## src/rtl/multicycle_control_fsm_if.sv

```systemverilog
// Control bus between the multicycle sequencer and the datapath/memory.
// The master side is the sequencer: it consumes opcode/mem_ready and drives every strobe.
interface multicycle_control_fsm_if #(
  parameter int OPCODE_W = 6,
  parameter int ALUOP_W  = 4
);
  logic [OPCODE_W-1:0] opcode;
  logic                mem_ready;
  logic                pcWrite;
  logic                pcWriteCond;
  logic                memGetData;
  logic                memRead;
  logic [1:0]          regWriteDataSelect;
  logic                irWrite;
  logic                regWrite;
  logic                aluSrcA;
  logic [1:0]          aluSrcB;
  logic [ALUOP_W-1:0]  aluOP;
  logic [1:0]          pcSrc;
  logic                regTrackSelect;
  logic [3:0]          state_out;
  logic                instr_done;
  logic                halted;
  logic                error;

  modport master (
    input  opcode, mem_ready,
    output pcWrite, pcWriteCond, memGetData, memRead, regWriteDataSelect, irWrite,
           regWrite, aluSrcA, aluSrcB, aluOP, pcSrc, regTrackSelect, state_out,
           instr_done, halted, error
  );

  modport slave (
    output opcode, mem_ready,
    input  pcWrite, pcWriteCond, memGetData, memRead, regWriteDataSelect, irWrite,
           regWrite, aluSrcA, aluSrcB, aluOP, pcSrc, regTrackSelect, state_out,
           instr_done, halted, error
  );
endinterface

```

## src/rtl/multicycle_control_fsm.sv

```systemverilog
// Multicycle control sequencer: state register, memory wait-state timeout, and per-state
// decode of datapath strobes. HALT and ERROR are terminal until reset.
module multicycle_control_fsm #(
  parameter int OPCODE_W    = 6,
  parameter int ALUOP_W     = 4,
  parameter int MEM_TIMEOUT = 16
) (
  input logic                      clk,
  input logic                      rst_n,
  multicycle_control_fsm_if.master bus
);

  typedef enum logic [3:0] {
    FETCH     = 4'd0,
    REG_FETCH = 4'd1,
    IMM2      = 4'd2,
    ALU_R3    = 4'd3,
    ALU_RI3   = 4'd4,
    ALU4      = 4'd5,
    BRANCH3   = 4'd6,
    MEM3      = 4'd7,
    LOAD4     = 4'd8,
    STORE4    = 4'd9,
    LOAD5     = 4'd10,
    JUMP3     = 4'd11,
    HALT      = 4'd12,
    ERROR     = 4'd13
  } stateT;

  localparam logic [7:0]          WAIT_LIMIT = 8'(MEM_TIMEOUT - 1);
  localparam logic [OPCODE_W-4:0] LOW_JUMP   = {(OPCODE_W-3){1'b0}};
  localparam logic [OPCODE_W-4:0] LOW_IMM    = {{(OPCODE_W-4){1'b0}}, 1'b1};

  stateT                stateReg;
  stateT                nextState;
  logic [7:0]           waitCnt;
  logic [3:0]           opcReg;
  logic [2:0]           header;
  logic [OPCODE_W-4:0]  opLow;
  logic                 inWait;
  logic                 timeout;

  assign header  = bus.opcode[OPCODE_W-1 -: 3];
  assign opLow   = bus.opcode[OPCODE_W-4:0];
  assign inWait  = (stateReg == FETCH) || (stateReg == LOAD4) || (stateReg == STORE4);
  assign timeout = (waitCnt == WAIT_LIMIT) && !bus.mem_ready;
  assign bus.state_out = stateReg;

  // Next-state selection and strobe decode; reset forces every strobe to its idle value.
  always_comb begin
    nextState              = stateReg;
    bus.pcWrite            = 1'b0;
    bus.pcWriteCond        = 1'b0;
    bus.memGetData         = 1'b0;
    bus.memRead            = 1'b1;
    bus.regWriteDataSelect = 2'd0;
    bus.irWrite            = 1'b0;
    bus.regWrite           = 1'b0;
    bus.aluSrcA            = 1'b0;
    bus.aluSrcB            = 2'd0;
    bus.aluOP              = {ALUOP_W{1'b0}};
    bus.pcSrc              = 2'd0;
    bus.regTrackSelect     = 1'b0;
    bus.instr_done         = 1'b0;
    bus.halted             = 1'b0;
    bus.error              = 1'b0;
    if (!rst_n) begin
      nextState = FETCH;
    end else begin
      bus.regTrackSelect = (header == 3'b101) || (bus.opcode[OPCODE_W-1 -: 4] == 4'b1001);
      case (stateReg)
        FETCH: begin
          bus.pcSrc = 2'd2;
          if (bus.mem_ready) begin
            bus.pcWrite = 1'b1;
            bus.irWrite = 1'b1;
            nextState   = REG_FETCH;
          end else if (timeout) begin
            nextState = ERROR;
          end else begin
            nextState = FETCH;
          end
        end
        REG_FETCH: begin
          bus.aluSrcB = 2'd2;
          case (header)
            3'b000, 3'b001: nextState = ALU_R3;
            3'b010, 3'b011: nextState = ALU_RI3;
            3'b100:         nextState = MEM3;
            3'b101:         nextState = BRANCH3;
            3'b110: begin
              if (opLow == LOW_JUMP) begin
                nextState = JUMP3;
              end else if (opLow == LOW_IMM) begin
                nextState = IMM2;
              end else begin
                nextState = ERROR;
              end
            end
            3'b111: begin
              if (&bus.opcode) begin
                nextState = HALT;
              end else begin
                nextState = ERROR;
              end
            end
            default: nextState = ERROR;
          endcase
        end
        ALU_R3: begin
          bus.aluSrcA = 1'b1;
          bus.aluSrcB = 2'd1;
          bus.aluOP   = ALUOP_W'(opcReg);
          nextState   = ALU4;
        end
        ALU_RI3: begin
          bus.aluSrcA = 1'b1;
          bus.aluSrcB = 2'd3;
          bus.aluOP   = ALUOP_W'(opcReg);
          nextState   = ALU4;
        end
        ALU4: begin
          bus.regWrite           = 1'b1;
          bus.regWriteDataSelect = 2'd1;
          bus.instr_done         = 1'b1;
          nextState              = FETCH;
        end
        BRANCH3: begin
          bus.pcWriteCond = 1'b1;
          bus.aluSrcA     = 1'b1;
          bus.aluSrcB     = 2'd1;
          bus.aluOP       = ALUOP_W'({1'b1, opcReg[2:0]});
          bus.instr_done  = 1'b1;
          nextState       = FETCH;
        end
        MEM3: begin
          bus.aluSrcA = 1'b1;
          bus.aluSrcB = 2'd3;
          nextState   = opcReg[2] ? STORE4 : LOAD4;
        end
        LOAD4: begin
          bus.memGetData = 1'b1;
          if (bus.mem_ready) begin
            nextState = LOAD5;
          end else if (timeout) begin
            nextState = ERROR;
          end else begin
            nextState = LOAD4;
          end
        end
        STORE4: begin
          bus.memGetData = 1'b1;
          bus.memRead    = 1'b0;
          if (bus.mem_ready) begin
            bus.instr_done = 1'b1;
            nextState      = FETCH;
          end else if (timeout) begin
            nextState = ERROR;
          end else begin
            nextState = STORE4;
          end
        end
        LOAD5: begin
          bus.regWrite           = 1'b1;
          bus.regWriteDataSelect = 2'd0;
          bus.instr_done         = 1'b1;
          nextState              = FETCH;
        end
        JUMP3: begin
          bus.pcWrite    = 1'b1;
          bus.pcSrc      = 2'd1;
          bus.instr_done = 1'b1;
          nextState      = FETCH;
        end
        IMM2: begin
          bus.regWrite           = 1'b1;
          bus.regWriteDataSelect = 2'd2;
          bus.instr_done         = 1'b1;
          nextState              = FETCH;
        end
        HALT: begin
          bus.halted = 1'b1;
          nextState  = HALT;
        end
        ERROR: begin
          bus.error = 1'b1;
          nextState = ERROR;
        end
        default: nextState = ERROR;
      endcase
    end
  end

  // State register.
  always_ff @(posedge clk or negedge rst_n) begin
    if (!rst_n) begin
      stateReg <= FETCH;
    end else begin
      stateReg <= nextState;
    end
  end

  // Only the ALU-function bits of the opcode are needed after REG_FETCH.
  always_ff @(posedge clk or negedge rst_n) begin
    if (!rst_n) begin
      opcReg <= 4'd0;
    end else if (stateReg == REG_FETCH) begin
      opcReg <= bus.opcode[3:0];
    end else begin
      opcReg <= opcReg;
    end
  end

  // Memory wait counter: runs while a memory state stalls, clears on any state change.
  always_ff @(posedge clk or negedge rst_n) begin
    if (!rst_n) begin
      waitCnt <= 8'd0;
    end else if (inWait && !bus.mem_ready && (nextState == stateReg)) begin
      waitCnt <= waitCnt + 8'd1;
    end else begin
      waitCnt <= 8'd0;
    end
  end

endmodule

```

## src/flat_wrapper.sv

```systemverilog
// flat-port wrapper written by rule: the top's interface ports become plain ports
module multicycle_control_fsm_flat 
#(
  parameter int OPCODE_W    = 6,
  parameter int ALUOP_W     = 4,
  parameter int MEM_TIMEOUT = 16
)
  (clk, rst_n, bus_opcode, bus_mem_ready, bus_pcWrite, bus_pcWriteCond, bus_memGetData, bus_memRead, bus_regWriteDataSelect, bus_irWrite, bus_regWrite, bus_aluSrcA, bus_aluSrcB, bus_aluOP, bus_pcSrc, bus_regTrackSelect, bus_state_out, bus_instr_done, bus_halted, bus_error);
  multicycle_control_fsm_if #(.OPCODE_W(OPCODE_W), .ALUOP_W(ALUOP_W)) bus_i ();
  input logic clk;
  input logic rst_n;
  input wire logic [$bits(bus_i.opcode)-1:0] bus_opcode;
  input wire logic [$bits(bus_i.mem_ready)-1:0] bus_mem_ready;
  output wire logic [$bits(bus_i.pcWrite)-1:0] bus_pcWrite;
  output wire logic [$bits(bus_i.pcWriteCond)-1:0] bus_pcWriteCond;
  output wire logic [$bits(bus_i.memGetData)-1:0] bus_memGetData;
  output wire logic [$bits(bus_i.memRead)-1:0] bus_memRead;
  output wire logic [$bits(bus_i.regWriteDataSelect)-1:0] bus_regWriteDataSelect;
  output wire logic [$bits(bus_i.irWrite)-1:0] bus_irWrite;
  output wire logic [$bits(bus_i.regWrite)-1:0] bus_regWrite;
  output wire logic [$bits(bus_i.aluSrcA)-1:0] bus_aluSrcA;
  output wire logic [$bits(bus_i.aluSrcB)-1:0] bus_aluSrcB;
  output wire logic [$bits(bus_i.aluOP)-1:0] bus_aluOP;
  output wire logic [$bits(bus_i.pcSrc)-1:0] bus_pcSrc;
  output wire logic [$bits(bus_i.regTrackSelect)-1:0] bus_regTrackSelect;
  output wire logic [$bits(bus_i.state_out)-1:0] bus_state_out;
  output wire logic [$bits(bus_i.instr_done)-1:0] bus_instr_done;
  output wire logic [$bits(bus_i.halted)-1:0] bus_halted;
  output wire logic [$bits(bus_i.error)-1:0] bus_error;
  assign bus_i.opcode = bus_opcode;
  assign bus_i.mem_ready = bus_mem_ready;
  assign bus_pcWrite = bus_i.pcWrite;
  assign bus_pcWriteCond = bus_i.pcWriteCond;
  assign bus_memGetData = bus_i.memGetData;
  assign bus_memRead = bus_i.memRead;
  assign bus_regWriteDataSelect = bus_i.regWriteDataSelect;
  assign bus_irWrite = bus_i.irWrite;
  assign bus_regWrite = bus_i.regWrite;
  assign bus_aluSrcA = bus_i.aluSrcA;
  assign bus_aluSrcB = bus_i.aluSrcB;
  assign bus_aluOP = bus_i.aluOP;
  assign bus_pcSrc = bus_i.pcSrc;
  assign bus_regTrackSelect = bus_i.regTrackSelect;
  assign bus_state_out = bus_i.state_out;
  assign bus_instr_done = bus_i.instr_done;
  assign bus_halted = bus_i.halted;
  assign bus_error = bus_i.error;
  multicycle_control_fsm #(.OPCODE_W(OPCODE_W), .ALUOP_W(ALUOP_W), .MEM_TIMEOUT(MEM_TIMEOUT)) u_core (.clk(clk), .rst_n(rst_n), .bus(bus_i));
endmodule
```

## config.mk

```make
export PLATFORM = asap7
export DESIGN_NAME = multicycle_control_fsm_flat
export DESIGN_NICKNAME = d
export VERILOG_FILES = /design/src/rtl/multicycle_control_fsm_if.sv /design/src/rtl/multicycle_control_fsm.sv /design/src/flat_wrapper.sv
export SDC_FILE = /design/constraint.sdc
export NUM_CORES = 1
export LEC_CHECK = 0
export BUFFER_PORTS_ARGS = -buffer_cell BUFx2_ASAP7_75t_R
export CAP_MARGIN = 20
export CORE_MARGIN = 2.5
export CORE_UTILIZATION = 54
export CORNER = TC
export DETAILED_ROUTE_END_ITERATION = 8
export GPL_ROUTABILITY_DRIVEN = 0
export PLACE_DENSITY = 0.81
export SLEW_MARGIN = 15
export SYNTH_ARGS = -nofsm -noshare
export SYNTH_HDL_FRONTEND = slang
export SYNTH_SLANG_ARGS = --single-unit
```

## constraint.sdc

```tcl
# times in ps, capacitances in fF
create_clock -name clk -period 350 [get_ports clk]
set_clock_uncertainty 15 [all_clocks]
set_input_delay 87.5 -clock clk [delete_from_list [all_inputs] [get_ports clk]]
set_output_delay 87.5 -clock clk [all_outputs]
set_load 1 [all_outputs]
```

== Word level (Yosys, flattened, before mapping) ==
Index checks and enable logic that the tools add are counted.

* Add/sub/neg operators: 1
* Equality and inequality tests: 24
* Mux-type cells: 44
* Reduce and logical (&&, ||, !) cells: 20

{| class="wikitable"
|+ Operators with widths
! kind !! count
|-
| 4-bit 2-to-1 mux || 8
|-
| 4-bit case mux with 8 select lines || 1
|-
| 4-bit equality test, second input constant || 7
|-
| 4-bit case mux with 6 select lines || 1
|-
| 1-bit 2-to-1 mux || 22
|-
| 4-bit by 3-bit equality test with 1-bit output, second input constant || 4
|-
| 3-bit equality test, second input constant || 4
|-
| 2-bit OR reduction || 6
|-
| 8-bit by 1-bit adder with 8-bit output, second input constant || 1
|-
| 4-bit by 2-bit equality test with 1-bit output, second input constant || 2
|-
| 8-bit by 4-bit equality test with 1-bit output, second input constant || 1
|-
| 8-bit 2-to-1 mux || 1
|-
| 2-bit case mux with 2 select lines || 2
|-
| 4-bit case mux with 2 select lines || 1
|-
| 3-bit by 1-bit equality test with 1-bit output, second input constant || 2
|-
| 3-bit by 2-bit equality test with 1-bit output, second input constant || 2
|-
| 3-bit zero test || 2
|-
| 2-bit 2-to-1 mux || 3
|-
| 3-bit 2-to-1 mux || 2
|-
| 2-bit case mux with 3 select lines || 1
|-
| 6-bit AND reduction || 1
|-
| 5-bit OR reduction || 1
|-
| 4-bit by 1-bit equality test with 1-bit output, second input constant || 1
|-
| 4-bit equality test || 1
|-
| other kinds (7) || 12
|}

* Bits in registers: 16
* Output and inout bits: 25
* Logic and storage cells: 92

== Depth between registers and ports, before layout ==
* Depth in word-level cells: 9
* Depth in mapped cells: 7

== Worst setup path after synthesis ==
No wires, ideal clock.

* Path kind: reg-to-reg
* From: reg u_core.waitCnt[0]
* To: reg u_core.waitCnt[4]
* Data arrival time: 289.4 ps
* Data required time: 313.3 ps
* Path slack: 23.9 ps
* Stages on the path, launching flop included: 7
* Path buffers: 0
* Period minus slack after synthesis: 326.1 ps
* Path through: DFFASRHQNx1 OR4x1 OR5x1 NOR3x1 OA31x2 XNOR2x1 AND4x2

* Word-level cells in the longest chain between the ends: 9
* Elaborated cells between the ends (all ways): 14
* Those cells by class: 1 x add/sub; 2 x eq/ne; 9 x mux; 2 x reduce/logical

{| class="wikitable"
|+ RTL lines
! element !! line !! text
|-
| start: declaration || multicycle_control_fsm.sv:36 || <nowiki>logic [7:0] waitCnt;</nowiki>
|-
| start signal: assignment || multicycle_control_fsm.sv:219 || <nowiki>waitCnt <= waitCnt + 8'd1;</nowiki>
|-
| 8-bit by 4-bit equality test with 1-bit output * || multicycle_control_fsm.sv:46 || <nowiki>assign timeout = (waitCnt == WAIT_LIMIT) && !bus.mem_ready;</nowiki>
|-
| 1-bit logical AND * || multicycle_control_fsm.sv:46 ||
|-
| 4-bit 2-to-1 mux (tied with other cells) || multicycle_control_fsm.sv:78 || <nowiki>end else if (timeout) begin</nowiki>
|-
| 4-bit 2-to-1 mux, on equally long branches || multicycle_control_fsm.sv:74, multicycle_control_fsm.sv:143, multicycle_control_fsm.sv:154 ||
|-
| 4-bit case mux with 8 select lines * || multicycle_control_fsm.sv:71 || <nowiki>case (stateReg)</nowiki>
|-
| 4-bit 2-to-1 mux * || multicycle_control_fsm.sv:67 || <nowiki>if (!rst_n) begin</nowiki>
|-
| net u_core.nextState[2] || multicycle_control_fsm.sv:35 || <nowiki>stateT nextState;</nowiki>
|-
| 4-bit equality test * || multicycle_control_fsm.sv:218 || <nowiki>end else if (inWait && !bus.mem_ready && (nextState == stateReg)) begin</nowiki>
|-
| 1-bit logical AND * || multicycle_control_fsm.sv:218 ||
|-
| 8-bit 2-to-1 mux * || multicycle_control_fsm.sv:218 ||
|}

The timed path passes the listed nets; every way through them passes the cells marked *.
A chain may end at the register's enable or synchronous reset.

== Final worst setup path ==
* From: reg u_core.stateReg[2] (netlist: u_core.bus.state_out[2])
* To: out bus_pcWrite

* Word-level cells in the longest chain between the ends: 3
* Elaborated cells between the ends (all ways): 4
* Those cells by class: 1 x eq/ne; 2 x mux; 1 x reduce/logical

{| class="wikitable"
|+ RTL lines
! element !! line !! text
|-
| start: declaration || multicycle_control_fsm.sv:34 || <nowiki>stateT stateReg;</nowiki>
|-
| start signal: assignment || multicycle_control_fsm.sv:199 || <nowiki>stateReg <= nextState;</nowiki>
|-
| 4-bit equality test / 4-bit zero test (equally long branches) || multicycle_control_fsm.sv:71 ||
|-
| 1-bit case mux with 2 select lines * || multicycle_control_fsm.sv:71 ||
|-
| 1-bit 2-to-1 mux * || multicycle_control_fsm.sv:67 ||
|-
| end: declaration || flat_wrapper.sv:14 || <nowiki>output wire logic [$bits(bus_i.pcWrite)-1:0] bus_pcWrite;</nowiki>
|}

Every way passes the cells marked *; elsewhere a longest branch is shown, timed or not.

==> flow_summary.toml <==
[outcome]
outcome = "complete, but fails checks"
failed_checks = "setup timing"

[layout]
regArea_um2 = 6.07
final_layout_size_suffix_gt1_share_pct = 46.4
fill_cells = 140
final_nets = 221
diodes = 0
syn_to_final_growth_pct = 35.5
multi_input_area_um2 = 11.1
utilization_pct = 79.9
final_cell_mix = "30 x BUFx2, 29 x BUFx3, 16 x DFFASRHQNx1, 16 x TIEHIx1"
final_common_cell = "BUFx2"
fin_area_um2 = 24.7

[timing]
worst_slew_pin_slew_ps = 58.5
fin_ws_ps = -10.7
max_freq_mhz = 2770
setup_viol = 8
min_period_over_period_pct = 103
slew_viol_final = 0
hold_viol_final = 0
fin_crit_ps = 361
maxSlewHeadroom_pct = 81.7
hold_ws_ps = 47.5
rsz0062_at_grt = "true"

[setup_path]
crit_arrival_ps = 258
path_class = "reg -> out"
path_cells = "AND2x2, AND4x1, AND2x2, OR2x2, BUFx3"
cp_slowest_stage_delay_ps = 82
cp.buffers_inverters = 1
cp_common_cell = "AND2x2"
cp_max_fo = 4
crit_required_ps = 248
endpoint_kind = "primary output"
crit_path_start_kind = "flip-flop"
slowest_stage = "DFFASRHQNx1"
critPathTopFamily = "simple AND/OR/NAND/NOR gates"

[yosys]
ys.warnings.count = 1
synthCells = 142
syn_avg_cell_area_um2 = 0.128
synth_cell_type_count = 33
synth_area_um2 = 18.2
ys_ff_latch = 16
seq_area_frac_synth_pct = 33.3

[grt]
grt.busiest_layer = "M2"
use_m4_pct = 2.65
grt_use_total_pct = 4.58
grt_max_degree = 14
grt_pass1_vias = 1441
grt_pass1_wl_um = 686
gr-usage-m2_pct = 9.46
use_m3_pct = 8.97
overflow = 0

[route]
m2Wirelength_um = 156
m3WireLength_um = 208
routed-wl-m4_um = 65
via_per_inst = 6.40
firstDrtPassIters = 3
ant_nets = 0
dr_total_vias = 1606
drt_first_iter_violations = 7
wire_per_inst_um = 1.76
route.detailed.drc = 0
totalWireLength_um = 442

[floorplanning]
initial_core_util_pct = 59.0
io_pins = 34
placementRows = 20
coreArea_um2 = 30.9
die_h_um = 10.8
die_area_um2 = 117
die_x_um = 10.8

[power_and_ir_drop]
power.density_nw_per_um2 = 10700
leakagePower_nw = 22.2
finalPower_mw = 0.265
max-vdd-ir-drop_uv = 5570

[cts]
cts_tree = "built"
clkSlewWorstSetupHoldPaths_ps = 30
cts_hold_buf = 0
cts.sinks = 16
cts-buffers-inserted = 3
cts-root-buf = "BUFx2"
clk_latency_ps = 45
clock_path_buffers = 2
htree_levels = 1

[place]
post_dp_cell_area_um2 = 22.8
port_buffers = 33
dp_hpwl_um = 352

[job]
drv_cap = 0

[min_path]
hold_class = "in -> reg"
-- layout make-up --
class                      instances  area share, %
sequential                        16           24.6
tap                               40           4.72
inverter                          10           2.13
clock buffer                       4           1.59
timing repair buffer              58           19.4
multi-input combinational        107           44.7
tie                               16           2.83
-- through the flow --
step	TNS, ps	setup slack [ps]	instances
finish	-53.6	-10.7	251
global route	-120	-18.8	251
CTS	-57.5	-11.0	244
detailed placement	0	22.7	233
global placement	0	25.6	233
floorplan	0	23.9	157
-- sequential cells by signal, indices dropped and copies added, names as in the netlist --
register	cells
u_core.waitCnt	8
u_core.bus.state_out	4
u_core.opcReg	4
-- path summary, 6_finish.rpt --
kind / startpoint / endpoint / slack [ps] / cells after the start
min in group asynchronous: rst_n / u_core.bus.state_out[1]$_DFF_PN0_ / 51 / 2
worst max-delay path: u_core.bus.state_out[2]$_DFF_PN0_ / bus_pcWrite / -11 / 5
max in group asynchronous: rst_n / u_core.waitCnt[4]$_DFF_PN0_ / 218 / 3
worst min register to register: u_core.waitCnt[4]$_DFF_PN0_ / u_core.waitCnt[5]$_DFF_PN0_ / 56 / 2
worst max register to register: u_core.bus.state_out[2]$_DFF_PN0_ / u_core.waitCnt[4]$_DFF_PN0_ / 25 / 7
worst min-delay path: bus_opcode[2] / u_core.opcReg[2]$_DFFE_PN0P_ / 47 / 2
-- repair_timing --
item | 4_1_cts | 5_1_grt
pin swaps | 2 | 0
hold endpoints to repair | 0 | 0
gates resized for setup | 5 | 4
setup buffers | 7 | 7
setup endpoints to repair | 10 | 13
-- logic make-up after synthesis --
kind of cell | synth area share [%]
buffers and inverters | 6.24
flip-flops | 33.3
XOR/XNOR | 4.48
other | 0.240
AO/OA/AOI/OAI | 20.8
AND/OR/NAND/NOR | 35.0
-- cell usage after synthesis --
cell | number | area, µm²
DFFASRHQNx1 | 16 | 6.07
AND3x1 | 12 | 1.05
NAND2x1 | 12 | 1.05
AND2x2 | 11 | 0.962
AO21x1 | 11 | 0.962
OR3x1 | 8 | 0.700
INVx1 | 7 | 0.306
NOR2x1 | 7 | 0.612
AOI21x1 | 6 | 0.700
OA21x2 | 6 | 0.612
AND4x1 | 5 | 0.510
BUFx2 | 5 | 0.365
OA211x2 | 4 | 0.467
OR2x2 | 4 | 0.350
BUFx3 | 3 | 0.262
OR4x1 | 3 | 0.306
XNOR2x2 | 3 | 0.481
INVx2 | 2 | 0.117
NAND3x1 | 2 | 0.321
OAI21x1 | 2 | 0.233
AND4x2 | 1 | 0.117
AND5x1 | 1 | 0.117
AO221x1 | 1 | 0.146
AO22x1 | 1 | 0.131
AOI211x1 | 1 | 0.175
INVx4 | 1 | 0.0875
NOR3x1 | 1 | 0.160
OA31x2 | 1 | 0.219
OAI22x1 | 1 | 0.146
OR5x1 | 1 | 0.117
TIEHIx1 | 1 | 0.0437
XNOR2x1 | 1 | 0.175
XOR2x2 | 1 | 0.160
-- report_power, final --
group	leakage (nW)	internal (mW)	switching, mW
Clock	0.443	0.0184	0.0171
Sequential	2.46	0.0573	0.0120
Combinational	19.2	0.0821	0.0781
Total	22.2	0.158	0.107
-- routing by layer --
metal	share of wire (%)	vias to the layer above
M2	35	841
M3	47	132
M6	0	0
M1	-	617
M7	0	-
M4	15	16
M5	2.5	0
(Power assumes the default switching activity.)
